`src/rtl/timer_pkg.sv`:
```
// Shared definitions for the target/compare timer: FSM states, compare
// mode encodings and the legal WIDTH range.
package timer_pkg;

  localparam int unsigned WIDTH_MIN = 4;
  localparam int unsigned WIDTH_MAX = 32;

  typedef enum logic [1:0] {
    IDLE = 2'd0,
    RUN  = 2'd1,
    HIT  = 2'd2
  } state_e;

  // Compare modes; MODE_RSVD decodes the same as MODE_GE.
  localparam logic [1:0] MODE_GE   = 2'b00;
  localparam logic [1:0] MODE_EQ   = 2'b01;
  localparam logic [1:0] MODE_GT   = 2'b10;
  localparam logic [1:0] MODE_RSVD = 2'b11;

endpackage

```
`src/rtl/mag_compare.sv`:
```
// Unsigned magnitude comparator.
// Ports:
//   a, b : WIDTH-bit unsigned operands
//   gt   : a > b
//   eq   : a == b
module mag_compare #(
  parameter int unsigned WIDTH = 16
) (
  input  logic [WIDTH-1:0] a,
  input  logic [WIDTH-1:0] b,
  output logic             gt,
  output logic             eq
);

  assign gt = (a > b);
  assign eq = (a == b);

endmodule

```
`src/rtl/target_compare_timer.sv`:
```
// Tick-driven up-counter compared against a loadable target. A hit either
// parks the timer in HIT (one-shot) or restarts the count (auto-reload).
// Ports:
//   clk, rst          : clock, synchronous active-high reset
//   tick              : count enable while running
//   start/stop/clear  : control pulses (priority clear > stop > start)
//   target_load       : capture target_in into the target register
//   target_in         : new compare target
//   mode              : 00 >=, 01 ==, 10 >, 11 treated as >=
//   auto_reload       : restart from 0 on a hit instead of entering HIT
//   count             : registered count
//   running           : state is RUN
//   match_pulse       : one-cycle pulse per hit event
//   match_sticky      : set by any hit, cleared by clear/rst
//   overflow          : sticky wrap flag
module target_compare_timer
  import timer_pkg::*;
#(
  parameter int unsigned WIDTH          = 16,
  parameter int unsigned RELOAD_DEFAULT = 0
) (
  input  logic             clk,
  input  logic             rst,
  input  logic             tick,
  input  logic             start,
  input  logic             stop,
  input  logic             clear,
  input  logic             target_load,
  input  logic [WIDTH-1:0] target_in,
  input  logic [1:0]       mode,
  input  logic             auto_reload,
  output logic [WIDTH-1:0] count,
  output logic             running,
  output logic             match_pulse,
  output logic             match_sticky,
  output logic             overflow
);

  // Elaboration-time parameter legality. Integrations that tie auto_reload
  // off are expected to tie it to RELOAD_DEFAULT; the live input governs.
  if ((WIDTH < WIDTH_MIN) || (WIDTH > WIDTH_MAX)) begin : g_bad_width
    $error("target_compare_timer: WIDTH out of range");
  end
  if (RELOAD_DEFAULT > 1) begin : g_bad_reload
    $error("target_compare_timer: RELOAD_DEFAULT must be 0 or 1");
  end

  state_e            state_q, state_d;
  logic [WIDTH-1:0]  count_q, count_d;
  logic [WIDTH-1:0]  target_q, target_d;
  logic              match_pulse_q, match_pulse_d;
  logic              match_sticky_q, match_sticky_d;
  logic              overflow_q, overflow_d;
  logic              gt_c, eq_c, hit_c;

  // Compare uses registered count and target only.
  mag_compare #(.WIDTH(WIDTH)) u_cmp (
    .a  (count_q),
    .b  (target_q),
    .gt (gt_c),
    .eq (eq_c)
  );

  // Mode mux; the reserved encoding falls back to >=.
  always_comb begin
    hit_c = gt_c | eq_c;
    case (mode)
      MODE_EQ: hit_c = eq_c;
      MODE_GT: hit_c = gt_c;
      default: hit_c = gt_c | eq_c;
    endcase
  end

  // State register.
  always_ff @(posedge clk) begin
    if (rst) begin
      state_q <= IDLE;
    end else begin
      state_q <= state_d;
    end
  end

  // Next-state logic.
  always_comb begin
    state_d = state_q;
    if (clear || stop) begin
      state_d = IDLE;
    end else begin
      case (state_q)
        IDLE: if (start) state_d = RUN;
        RUN:  if (hit_c && !auto_reload) state_d = HIT;
        HIT:  if (start) state_d = RUN;
        default: state_d = IDLE;
      endcase
    end
  end

  // Output / datapath next values. Start while in RUN is ignored, so the
  // RUN branch only looks at hit and tick.
  always_comb begin
    count_d        = count_q;
    match_pulse_d  = 1'b0;
    match_sticky_d = match_sticky_q;
    overflow_d     = overflow_q;
    target_d       = target_load ? target_in : target_q;
    if (clear) begin
      count_d        = '0;
      match_sticky_d = 1'b0;
      overflow_d     = 1'b0;
    end else if (!stop) begin
      case (state_q)
        HIT: begin
          if (start) count_d = '0;
        end
        RUN: begin
          if (hit_c) begin
            match_pulse_d  = 1'b1;
            match_sticky_d = 1'b1;
            if (auto_reload) count_d = '0;
          end else if (tick) begin
            count_d = count_q + WIDTH'(1);
            if (&count_q) overflow_d = 1'b1;
          end
        end
        default: ;
      endcase
    end
  end

  // Datapath registers.
  always_ff @(posedge clk) begin
    if (rst) begin
      count_q        <= '0;
      target_q       <= '1;
      match_pulse_q  <= 1'b0;
      match_sticky_q <= 1'b0;
      overflow_q     <= 1'b0;
    end else begin
      count_q        <= count_d;
      target_q       <= target_d;
      match_pulse_q  <= match_pulse_d;
      match_sticky_q <= match_sticky_d;
      overflow_q     <= overflow_d;
    end
  end

  assign count        = count_q;
  assign running      = (state_q == RUN);
  assign match_pulse  = match_pulse_q;
  assign match_sticky = match_sticky_q;
  assign overflow     = overflow_q;

endmodule

```
`config.mk`:
```
export PLATFORM = asap7
export DESIGN_NAME = target_compare_timer
export DESIGN_NICKNAME = d
export VERILOG_FILES = /design/src/rtl/timer_pkg.sv /design/src/rtl/mag_compare.sv /design/src/rtl/target_compare_timer.sv
export SDC_FILE = /design/constraint.sdc
export NUM_CORES = 1
export LEC_CHECK = 0
export ABC_CLOCK_PERIOD_IN_PS = 770
export BUFFER_PORTS_ARGS = -buffer_cell BUFx2_ASAP7_75t_R
export CAP_MARGIN = 25
export CORE_UTILIZATION = 57
export CORNER = WC
export CTS_BUF_LIST = BUFx8_ASAP7_75t_R BUFx16f_ASAP7_75t_R
export DETAILED_ROUTE_END_ITERATION = 7
export GPL_ROUTABILITY_DRIVEN = 0
export HOLD_SLACK_MARGIN = 12.0
export PLACE_DENSITY_LB_ADDON = 0.08
export SETUP_SLACK_MARGIN = 50.0
export SLEW_MARGIN = 20
export SYNTH_ARGS = -nofsm -noshare
export SYNTH_HDL_FRONTEND = slang
export SYNTH_HIERARCHICAL = 1
export SYNTH_MINIMUM_KEEP_SIZE = 0
export SYNTH_SLANG_ARGS = --single-unit
```
`constraint.sdc`:
```
# times in ps, capacitances in fF
create_clock -name clk -period 770 [get_ports clk]
set_clock_uncertainty 10 [all_clocks]
set_input_delay 38.5 -clock clk [delete_from_list [all_inputs] [get_ports clk]]
set_output_delay 38.5 -clock clk [all_outputs]
set_load 1 [all_outputs]
```
# Word level (Yosys, flattened, before mapping)
# Cells that the tools add are included.
# totals
reg_bits	37
in_bits	26
output_inout_bits	20
wordCells	45
# classes
addsub	1
order_cmp	1
eq_ne	10
muxes	10
bitwise	4
reduce_logical	13
# op_table
operator	n
$mux W16	4
$pmux W16 S2	1
$reduce_and A20 Y1	1
$add A16 B1 Y16 const B	1
$eq A16 B16 Y1	1
$gt A16 B16 Y1	1
$reduce_or A2 Y1	3
$reduce_and A5 Y1	1
$eq A2 B1 Y1 const B	2
$eq A2 B2 Y1 const B	2
$mux W2	2
$ne A2 B1 Y1 const B	2
$pmux W2 S2	1
$reduce_or A4 Y1	1
$ne A3 B2 Y1 const B	1
$ne A3 B3 Y1 const B	1
$not A1 Y1	3
$reduce_and A3 Y1	1
$logic_not A2 Y1	1
$ne A2 B2 Y1 const B	1
$pmux W1 S2	1
$reduce_and A2 Y1	1
$reduce_bool A2 Y1	1
$logic_and A1 B1 Y1	1
4 further kinds	4

# Logic depth before layout (Yosys ltp)
# Gate-level depths: netlist of run 1.
# logic_depth
depth_word	6
ltp_mapped	12
ltp_nobuf	11

# Modules after synthesis
# The synthesis of run 1 kept the hierarchy.
# by_module_without_submodules
mod	n_inst	cells_per_inst	area_each_um2	seq_area_each_um2
target_compare_timer	1	237	27.104	10.789
mag_compare	1	60	6.371	0.000

# Least setup slack after synthesis of run 1
# Ideal clock, no wire load.
# synth_timing
path_kind	reg-to-reg
from	register count_q[7], in the netlist count[7]
to	register count_q[10], in the netlist count[10]
setup_ps	8.5
t_arrival_ps	679.8
t_required_ps	751.5
setup_slack_ps	71.7
path_stages_with_launch	13
n_path_buf	2
period_less_slack_ps	698.3
path_cell_list	DFFHQNx1 INVx1 XNOR2x1 OA211x2 OA211x2 AO221x1 AO31x2 OR3x1 OA211x2 AO221x1 BUFx2 OA211x2 BUFx2
# synth_between
elab_chain_len	5
elab_cells_between_ends	11
cone_classes	add/sub: 1; order compare: 1; eq/ne: 3; mux: 4; bitwise: 1; reduce/logical: 1
# synth_lines
item	line	source
start: declaration	target_compare_timer.sv:49	logic [WIDTH-1:0] count_q, count_d;
start signal: assignment	target_compare_timer.sv:139	count_q <= count_d;
$gt A16 B16 Y1 *	mag_compare.sv:15	assign gt = (a > b);
named net gt_c	target_compare_timer.sv:54	logic gt_c, eq_c, hit_c;
$or A1 B1 Y1	target_compare_timer.sv:70	default: hit_c = gt_c | eq_c;
$pmux W1 S2 *	target_compare_timer.sv:67	case (mode)
$ne A3 B3 Y1 (no source line) (tied with other cells)	n/a	
$reduce_and A5 Y1 (no source line) / $pmux W16 S2 (equally long branches)	n/a	
# Mark *: on every way through the listed nets, which the timed path passes. The rest lies on a longest branch. The select of a mux whose other input is x is not followed.
# A chain may end at the register's enable or synchronous reset.

# Worst setup path after layout of run 1
# layout_timing
from	register count_q[14], in the netlist count[14]
to	register count_q[5], in the netlist count[5]
# The elaborated chain is that of the path after synthesis.

==> run_results.csv, run 1 <==
group,metric,value,unit
die,die_area,93.4,um2
power,seqPwrFrac,52.4,%
placement,place_ws,57.0,ps
sta,slew_viol_final,0,
synth,synth_seq_cells,37,
cts,cts.sinks,37,
cts,root_buffer,"BUFx8",
cts,path_clk_slew,22,ps
sta,fmax,1.43,GHz
sta,worst_pin_slew,228,ps
hold_path,min_path_type,"primary input to flip-flop",
sta,slew_headroom,28.7,%
run_status,status,"finished clean",
cts,clk_latency,66,ps
final_layout,final_layout_size_suffix_gt1_share,34.0,%
drt,drc,0,
power,clkPwrFrac,36.3,%
power,switching_power,20.0,uW
drt,wirelength,569,um
synth,netlist_instances,297,
synth,synth_fa_ha_area_share,0.784,%
cts,clockBufferDepth,2,
synth,async_flop_share,0,%
synth,avgSynthCellArea,0.113,um2
synth,synth_compound_area_share,24.0,%
sta,min_period,697,ps
die,die_w,9.66,um
drt,drt-initial-drc-count,30,
grt,grt-ovfl-total,0,
die,core-area,57.6,um2
sta,period_share,90.5,%
drt,vias_per_cell,6.29,
job,max_cap_violations,0,
final_layout,post-route-util,67.3,%
synth,synth_common_cells,"65 x INVx1, 37 x DFFHQNx1, 33 x AO21x1, 22 x NAND2x1, 20 x OR2x2",
synth,synth.area.top_cells,"DFFHQNx1 32%, AO21x1 8.6%, INVx1 8.5%",
critical_path,r2r_cells,11,
drt,wl_per_cell,1.44,um
critical_path,critPathCaptureType,"flip-flop",
final_layout,syn_to_final_growth,15.7,%
synth,ys_warn_count,33,
power,netSwitchingFraction,22.3,%
die,chipHeight,9.66,um
critical_path,crit_path_start_kind,"flip-flop",
grt,grt_start_max_net_pins,33,
drt,dr.pass1.iters,4,
power,leakage,0.496,uW
sta,worst_slack,73.0,ps
final_layout,fin_nets,363,
cts,cts_setup_buffers,0,
power,powerDensity,2310,nW/um2
synth,yosysMostFrequentCell,"INVx1",
power,vdd_ir_drop_max,0.941,mV
synth,seq_area_frac_synth,32.2,%
grt,grt_pass1_wl,961,um
cts,cts-hold-fix-buffers,0,
placement,dp_hpwl,445,um
critical_path,crit_type,"flip-flop to flip-flop",
die,num_io_pins,46,
sta,finalHoldViolations,0,
synth,yosysTopAreaCell,"DFFHQNx1",
synth,synth_top_area_share,32.2,%
synth,synth_nets,323,
critical_path,crit_required,821,ps
sta,setup_viol,0,
final_layout,antenna_cells,0,
critical_path,worstPathArrival,748,ps
drt,ant_nets,0,
drt,vias,2480,
synth,synth_cell_type_count,31,
power,p_int,68.9,uW
power,p_comb_share,11.4,%
die,rows,28,
cts,cts_buffers,5,
placement,portBuffers,45,
synth,syn_area,33.5,um2
die,start_util,58.2,%
sta,grt_setup_unrepaired,"no",
critical_path,path_max_fanout,15,
synth,synth_comb_area_leader,"simple AND/OR/NAND/NOR gates",
sta,finalSetupTns,0,ps
grt,grt_pass1_vias,2339,
synth,synth-simple-area-share,25.3,%
synth,synthXorXnorAreaFrac,6.01,%
grt,grt_usage,8.08,%
cts,ctsResizeCount,0,
cts,cts_tree,"built",
hold_path,holdPathStages,2,
synth,ys.flop_type,"DFFHQNx1",
cts,h-tree-depth,2,
[kinds of logic (layout without fill, tap and decap cells)]
logic type,count (synthesis),count (layout)
flip-flops,37,37
XOR/XNOR,12,12
AND/OR/NAND/NOR,93,93
AO/OA/AOI/OAI,73,73
adder cells (fa/ha/maj),2,2
buffers and inverters,80,121
[flip-flops by register name, summed over array words and instances, names as in the netlist]
signal,count
count,16
target_q,16
state_q,2
match_pulse,1
match_sticky,1
overflow,1
[worst paths after layout]
check                     end  slack, ps      start
hold reg to reg     count[14]         82  count[14]
setup reg to reg     count[5]         73  count[14]
hold / removal    target_q[9]         26        rst
setup / recovery     count[5]         73  count[14]
[area by class of cell]
| type | instances | area, um2 |
|---|---|---|
| multi-input cells | 180 | 19.0 |
| fillers | 333 | 18.8 |
| flip-flops and latches | 37 | 10.8 |
| repair buffers | 47 | 3.43 |
| inverters | 66 | 2.92 |
| well taps | 56 | 1.63 |
| clock buffers | 5 | 0.875 |
| clock inverters | 3 | 0.131 |
[layout by cell type, fill, tap and decap left out, drive strengths merged]
cell type / n
AO221: 4
BUF: 52
AO22: 9
AND3: 13
OAI22: 3
AND5: 3
XNOR2: 12
AO21: 34
AO211: 1
OR4: 3
NOR2: 8
DFFHQN: 37
OR3: 7
AO31: 1
OA211: 8
AND2: 9
OAI21: 1
AO32: 4
AOI22: 1
OR5: 1
INV: 69
NAND2: 22
OA21: 7
AND4: 6
MAJ: 2
OR2: 21
[through the flow]
| step | hold WS (ps) | cells | power, uW | area (um2) |
|---|---|---|---|---|
| 2_1_floorplan | 67.7 | 297 | 56.3 | 33.5 |
| 3_3_place_gp | 77.5 | 386 | 58.4 | 37.5 |
| 3_5_place_dp | 80.1 | 386 | 58.4 | 37.5 |
| 4_1_cts | 25.4 | 394 | 89.8 | 38.5 |
| 5_1_grt | 26.4 | 394 | 91.7 | 38.7 |
| 6_report | 26.1 | 394 | 89.4 | 38.7 |
[per-layer routing]
metal | wire length [um] | global-route usage, % | up-vias | part of all wire, %
M2 | 231 | 17.5 | 1279 | 41
M7 | 0 | 0 | - | 0
M6 | 0 | 0 | 0 | 0
M4 | 58 | 3.31 | 21 | 10
M1 | - | - | 1044 | -
M5 | 20 | 2.55 | 0 | 3.5
M3 | 259 | 16.0 | 136 | 46
[power by group through the flow]
stage / logic, uW / clock network [uW] / registers, uW
final: 10.2 / 32.4 / 46.8
after global routing: 10.8 / 34.0 / 46.9
after global placement: 10.1 / 0 / 48.3
after CTS: 10.2 / 32.8 / 46.8
after floorplan: 8.04 / 0 / 48.2
after detailed placement: 10.1 / 0 / 48.3
[critical path, cell delays in order (launching register included)]
cell and delay [ps]:
DFFHQNx1 99, INVx1 41, XNOR2x1 38, OA211x2 58
OA211x2 57, AO221x1 51, AO31x2 34, OR3x1 56
OA211x2 66, AO221x2 85, AO21x1 48, AO32x1 47
Note: power is estimated with default switching activity, not from simulation.
==> run 2: changes to the inputs <==
BUFFER_PORTS_ARGS = -buffer_cell BUFx3_ASAP7_75t_R   (was -buffer_cell BUFx2_ASAP7_75t_R)
RECOVER_POWER = 50   (was unset)
==> run_results.csv, run 2 (synthesized netlist as in run 1, its figures left out) <==
group,metric,value,unit
run_status,status,"finished, violations left",
run_status,violations,"slew limit",
die,core-area,57.6,um2
sta,fmax,1.43,GHz
cts,cts_tree,"built",
power,leakage,0.519,uW
drt,ant_nets,0,
hold_path,min_path_type,"primary input to flip-flop",
sta,worst_pin_slew,382,ps
final_layout,design_area,39.3,um2
cts,cts_buffers,5,
drt,vias_per_cell,6.28,
final_layout,fin_nets,363,
sta,period_share,90.5,%
critical_path,crit_top_cell,"OA211x2",
die,die_w,9.66,um
drt,dr.pass1.iters,3,
sta,slew_headroom,-19.3,%
sta,grt_setup_unrepaired,"no",
critical_path,worstPathArrival,749,ps
die,rows,28,
grt,grt_start_max_net_pins,33,
cts,h-tree-depth,2,
drt,drc,0,
final_layout,multi_input_area,19.0,um2
cts,clk_latency,67,ps
final_layout,post-route-util,68.2,%
placement,portBuffers,45,
drt,wl_per_cell,1.48,um
final_layout,final_layout_size_suffix_gt1_share,34.1,%
sta,slew_viol_final,33,
final_layout,final.fill_count,331,
sta,fin_hold_ws,12.7,ps
die,die_area,93.4,um2
drt,vias,2467,
critical_path,path_buf_inv,1,
critical_path,crit_type,"flip-flop to flip-flop",
sta,finalHoldViolations,0,
drt,wirelength,581,um
critical_path,worst_path_max_delay_cell,"DFFHQNx1",
critical_path,crit_family,"compound AO/OA/AOI/OAI gates",
power,p_total,93.2,uW
cts,path_clk_slew,22,ps
power,powerDensity,2370,nW/um2
job,max_cap_violations,0,
critical_path,critPathCaptureType,"flip-flop",
grt,grt_usage,8.28,%
sta,finalSetupTns,0,ps
die,chipHeight,9.66,um
die,num_io_pins,46,
placement,placed_area,38.2,um2
critical_path,path_max_fanout,15,
cts,clockBufferDepth,2,
final_layout,layout_commonest_cell,"INVx1",
power,vdd_ir_drop_max,0.808,mV
critical_path,crit_chain,"INVx1 -> XNOR2x1 -> OA211x2 -> OA211x2 -> AO221x1 -> AO31x2 -> OR3x1 -> OA211x2 -> AO221x2 -> AO21x1 -> AO32x1",
critical_path,crit_path_start_kind,"flip-flop",
final_layout,regArea,10.8,um2
placement,dp_hpwl,459,um
critical_path,max_stage_delay,99,ps
sta,min_period,697,ps
drt,drt-initial-drc-count,30,
final_layout,antenna_cells,0,
grt,grt_pass1_wl,962,um
cts,cts.sinks,37,
grt,grt_pass1_vias,2267,
final_layout,syn_to_final_growth,17.3,%
critical_path,crit_required,822,ps
sta,setup_viol,0,
grt,grt-ovfl-total,0,
final_layout,layout_common_cells,"66 x INVx1, 37 x DFFHQNx1, 33 x AO21x1",
cts,root_buffer,"BUFx8",
die,start_util,58.2,%
==> run 2: final timing paths <==
kind              startpoint          end  slack [ps]  depth (start not counted)
setup / recovery   count[14]     count[5]          73                         11
setup reg to reg   count[14]     count[5]          73                         11
hold reg to reg    count[14]    count[14]          81                          1
hold / removal           rst  target_q[4]          13                          2
==> run 2: area by class of cell <==
cell class / instances / share of cell area, %
multi-input combinational: 180 / 48.3
timing repair buffer: 47 / 9.91
sequential: 37 / 27.5
tap: 56 / 4.16
clock buffer: 6 / 2.67
inverter: 66 / 7.39
clock inverter: 1 / 0.111
==> run 2: stage by stage <==
step | cells | worst slack, ps
6_report | 393 | 72.8
5_1_grt | 393 | 56.5
4_1_cts | 393 | 57.8
3_5_place_dp | 386 | 59.6
3_3_place_gp | 386 | 64.8
2_1_floorplan | 297 | 71.7
==> run 2: metal layers <==
layer	GRT usage (%)	vias up	share of wire (%)	wire length (um)
M7	0	-	0	0
M6	0	0	0	0
M5	2.84	0	3.8	22
M4	3.85	23	9.6	56
M3	15.8	119	46	269
M2	18.1	1282	40	233
M1	-	1043	-	-
==> run 2: where the power goes <==
part,internal [uW],switching [uW],leakage (uW)
combinational,5.76,4.75,0.392
clock,20.8,14.7,0.0202
sequential,46.0,0.715,0.106
total,72.6,20.1,0.519
==> run 2: what timing repair did <==
item,CTS,global route
gates resized for setup,0,2
endpoints found under the hold margin,0,0
endpoints found under the setup margin,0,12
hold buffers,0,0
setup buffers,0,0
==> run 3: changes to the inputs <==
RECOVER_POWER = 100   (was 50)
==> run_results.csv, run 3 (synthesized netlist as in run 1, its figures left out) <==
group,metric,value,unit
critical_path,r2r_end,"count[5]",
grt,grt-ovfl-total,0,
cts,cts_setup_buffers,0,
sta,worst_slack,51.5,ps
placement,placed_cells,386,
drt,vias,2489,
final_layout,fin_nets,363,
drt,ant_nets,0,
critical_path,r2r-start,"count[14]",
sta,period_share,93.3,%
grt,grtUsagem3,15.8,%
cts,cts.sinks,37,
drt,drc,0,
die,die_w,9.66,um
sta,finalSetupTns,0,ps
critical_path,crit_path_start_kind,"flip-flop",
cts,path_clk_slew,22,ps
sta,fmax,1.39,GHz
die,rows,28,
sta,worst_pin_slew,382,ps
placement,place_ws,59.6,ps
drt,drt-initial-drc-count,28,
critical_path,r2r_setup_slack,51,ps
cts,h-tree-depth,2,
critical_path,crit_path_end,"count[5]",
die,num_io_pins,46,
placement,placed_area,38.2,um2
grt,grt_usage,8.28,%
sta,min_period,719,ps
grt,grt_pass1_vias,2267,
die,start_util,58.2,%
sta,finalHoldViolations,0,
drt,vias_per_cell,6.33,
grt,m2_usage,18.1,%
placement,portBuffers,45,
grt,grt_pass1_wl,962,um
critical_path,r2r_cells,11,
critical_path,path_max_fanout,15,
critical_path,crit_required,822,ps
sta,slew_viol_final,33,
final_layout,final_layout_size_suffix_gt1_share,33.5,%
placement,dp_hpwl,459,um
cts,root_buffer,"BUFx8",
final_layout,design_area,39.1,um2
critical_path,crit_type,"flip-flop to flip-flop",
power,powerDensity,2380,nW/um2
final_layout,layout_commonest_cell,"INVx1",
drt,wl_per_cell,1.49,um
cts,clockBufferDepth,2,
grt,use_m4,3.85,%
drt,dr.pass1.iters,2,
final_layout,antenna_cells,0,
sta,setup_viol,0,
drt,wirelength,585,um
final_layout,syn_to_final_growth,16.9,%
die,core-area,57.6,um2
run_status,violations,"slew limit",
critical_path,critPathCaptureType,"flip-flop",
power,leakage,0.510,uW
run_status,status,"finished, violations left",
final_layout,layout_common_cells,"67 x INVx1, 37 x DFFHQNx1, 33 x AO21x1",
sta,grt_setup_unrepaired,"no",
die,chipHeight,9.66,um
die,die_area,93.4,um2
job,max_cap_violations,0,
grt,grt_start_max_net_pins,33,
sta,slew_headroom,-19.5,%
final_layout,layout.cells.non_filler,393,
power,vdd_ir_drop_max,0.809,mV
cts,cts_tree,"built",
critical_path,crit_start,"count[14]",
hold_path,min_path_type,"primary input to flip-flop",
grt,grt_busiest_layer,"M2",
cts,cts_buffers,5,
critical_path,worstPathArrival,770,ps
cts,clk_latency,67,ps
[run 3: cell types whose count changed in the layout (fill, tap and decap cells not counted)]
cell,previous run,this run
INVx2,1,0
INVx1,66,67
AO221x1,3,4
BUFx3,32,25
AO221x2,1,0
BUFx2,15,22
[run 3: how the worst min path moves through the flow]
stage | cells past startpoint | start | endpoint | slack (ps)
final | 2 | rst | target_q[4] | 13
after global placement | 1 | count[14] | count[14] | 77
after detailed placement | 1 | count[14] | count[14] | 80
after floorplan | 3 | start | state_q[0] | 68
after CTS | 2 | rst | target_q[7] | 13
after global routing | 2 | rst | target_q[0] | 13
[run 3: final cells by class]
class,instances,area (um2)
multi-input cells,180,18.9
fillers,333,18.4
flip-flops and latches,37,10.8
repair buffers,47,3.79
inverters,66,2.89
well taps,56,1.63
clock buffers,6,1.05
clock inverters,1,0.0437
[run 3: repair_timing]
| action | CTS | global route |
|---|---|---|
| hold buffers | 0 | 0 |
| setup endpoints to repair | 0 | 12 |
| gates resized for setup | 0 | 2 |
[run 3: power breakdown]
group	internal (uW)	total, uW	switching [uW]
Combinational	5.76	10.9	4.74
Sequential	46.0	46.8	0.715
Clock	20.8	35.5	14.7
Total	72.6	93.2	20.1
[run 3: layer usage]
metal  routed length [um]  part of all wire, %  vias up
M1                      -                    -     1043
M2                    230                   39     1287
M3                    271                   46      136
M4                     61                   10       23
M5                     21                  3.6        0
M6                      0                    0        0
M7                      0                    0        -
[run 3: through the flow]
stage | utilization [%] | hold slack [ps] | power [uW]
4_1_cts | 68.2 | 13.0 | 93.5
3_3_place_gp | 66.3 | 77.3 | 59.0
6_report | 68.0 | 12.6 | 93.2
2_1_floorplan | - | 67.7 | 56.3
3_5_place_dp | 66.3 | 80.1 | 59.1
5_1_grt | 68.0 | 12.9 | 95.4
[run 3: critical path: stages (launching register included)]
cell	delay, ps
DFFHQNx1	99
INVx1	42
XNOR2x1	37
OA211x2	58
OA211x2	57
AO221x1	50
AO31x2	34
OR3x1	55
OA211x2	67
AO221x1	101
AO21x1	54
AO32x1	48
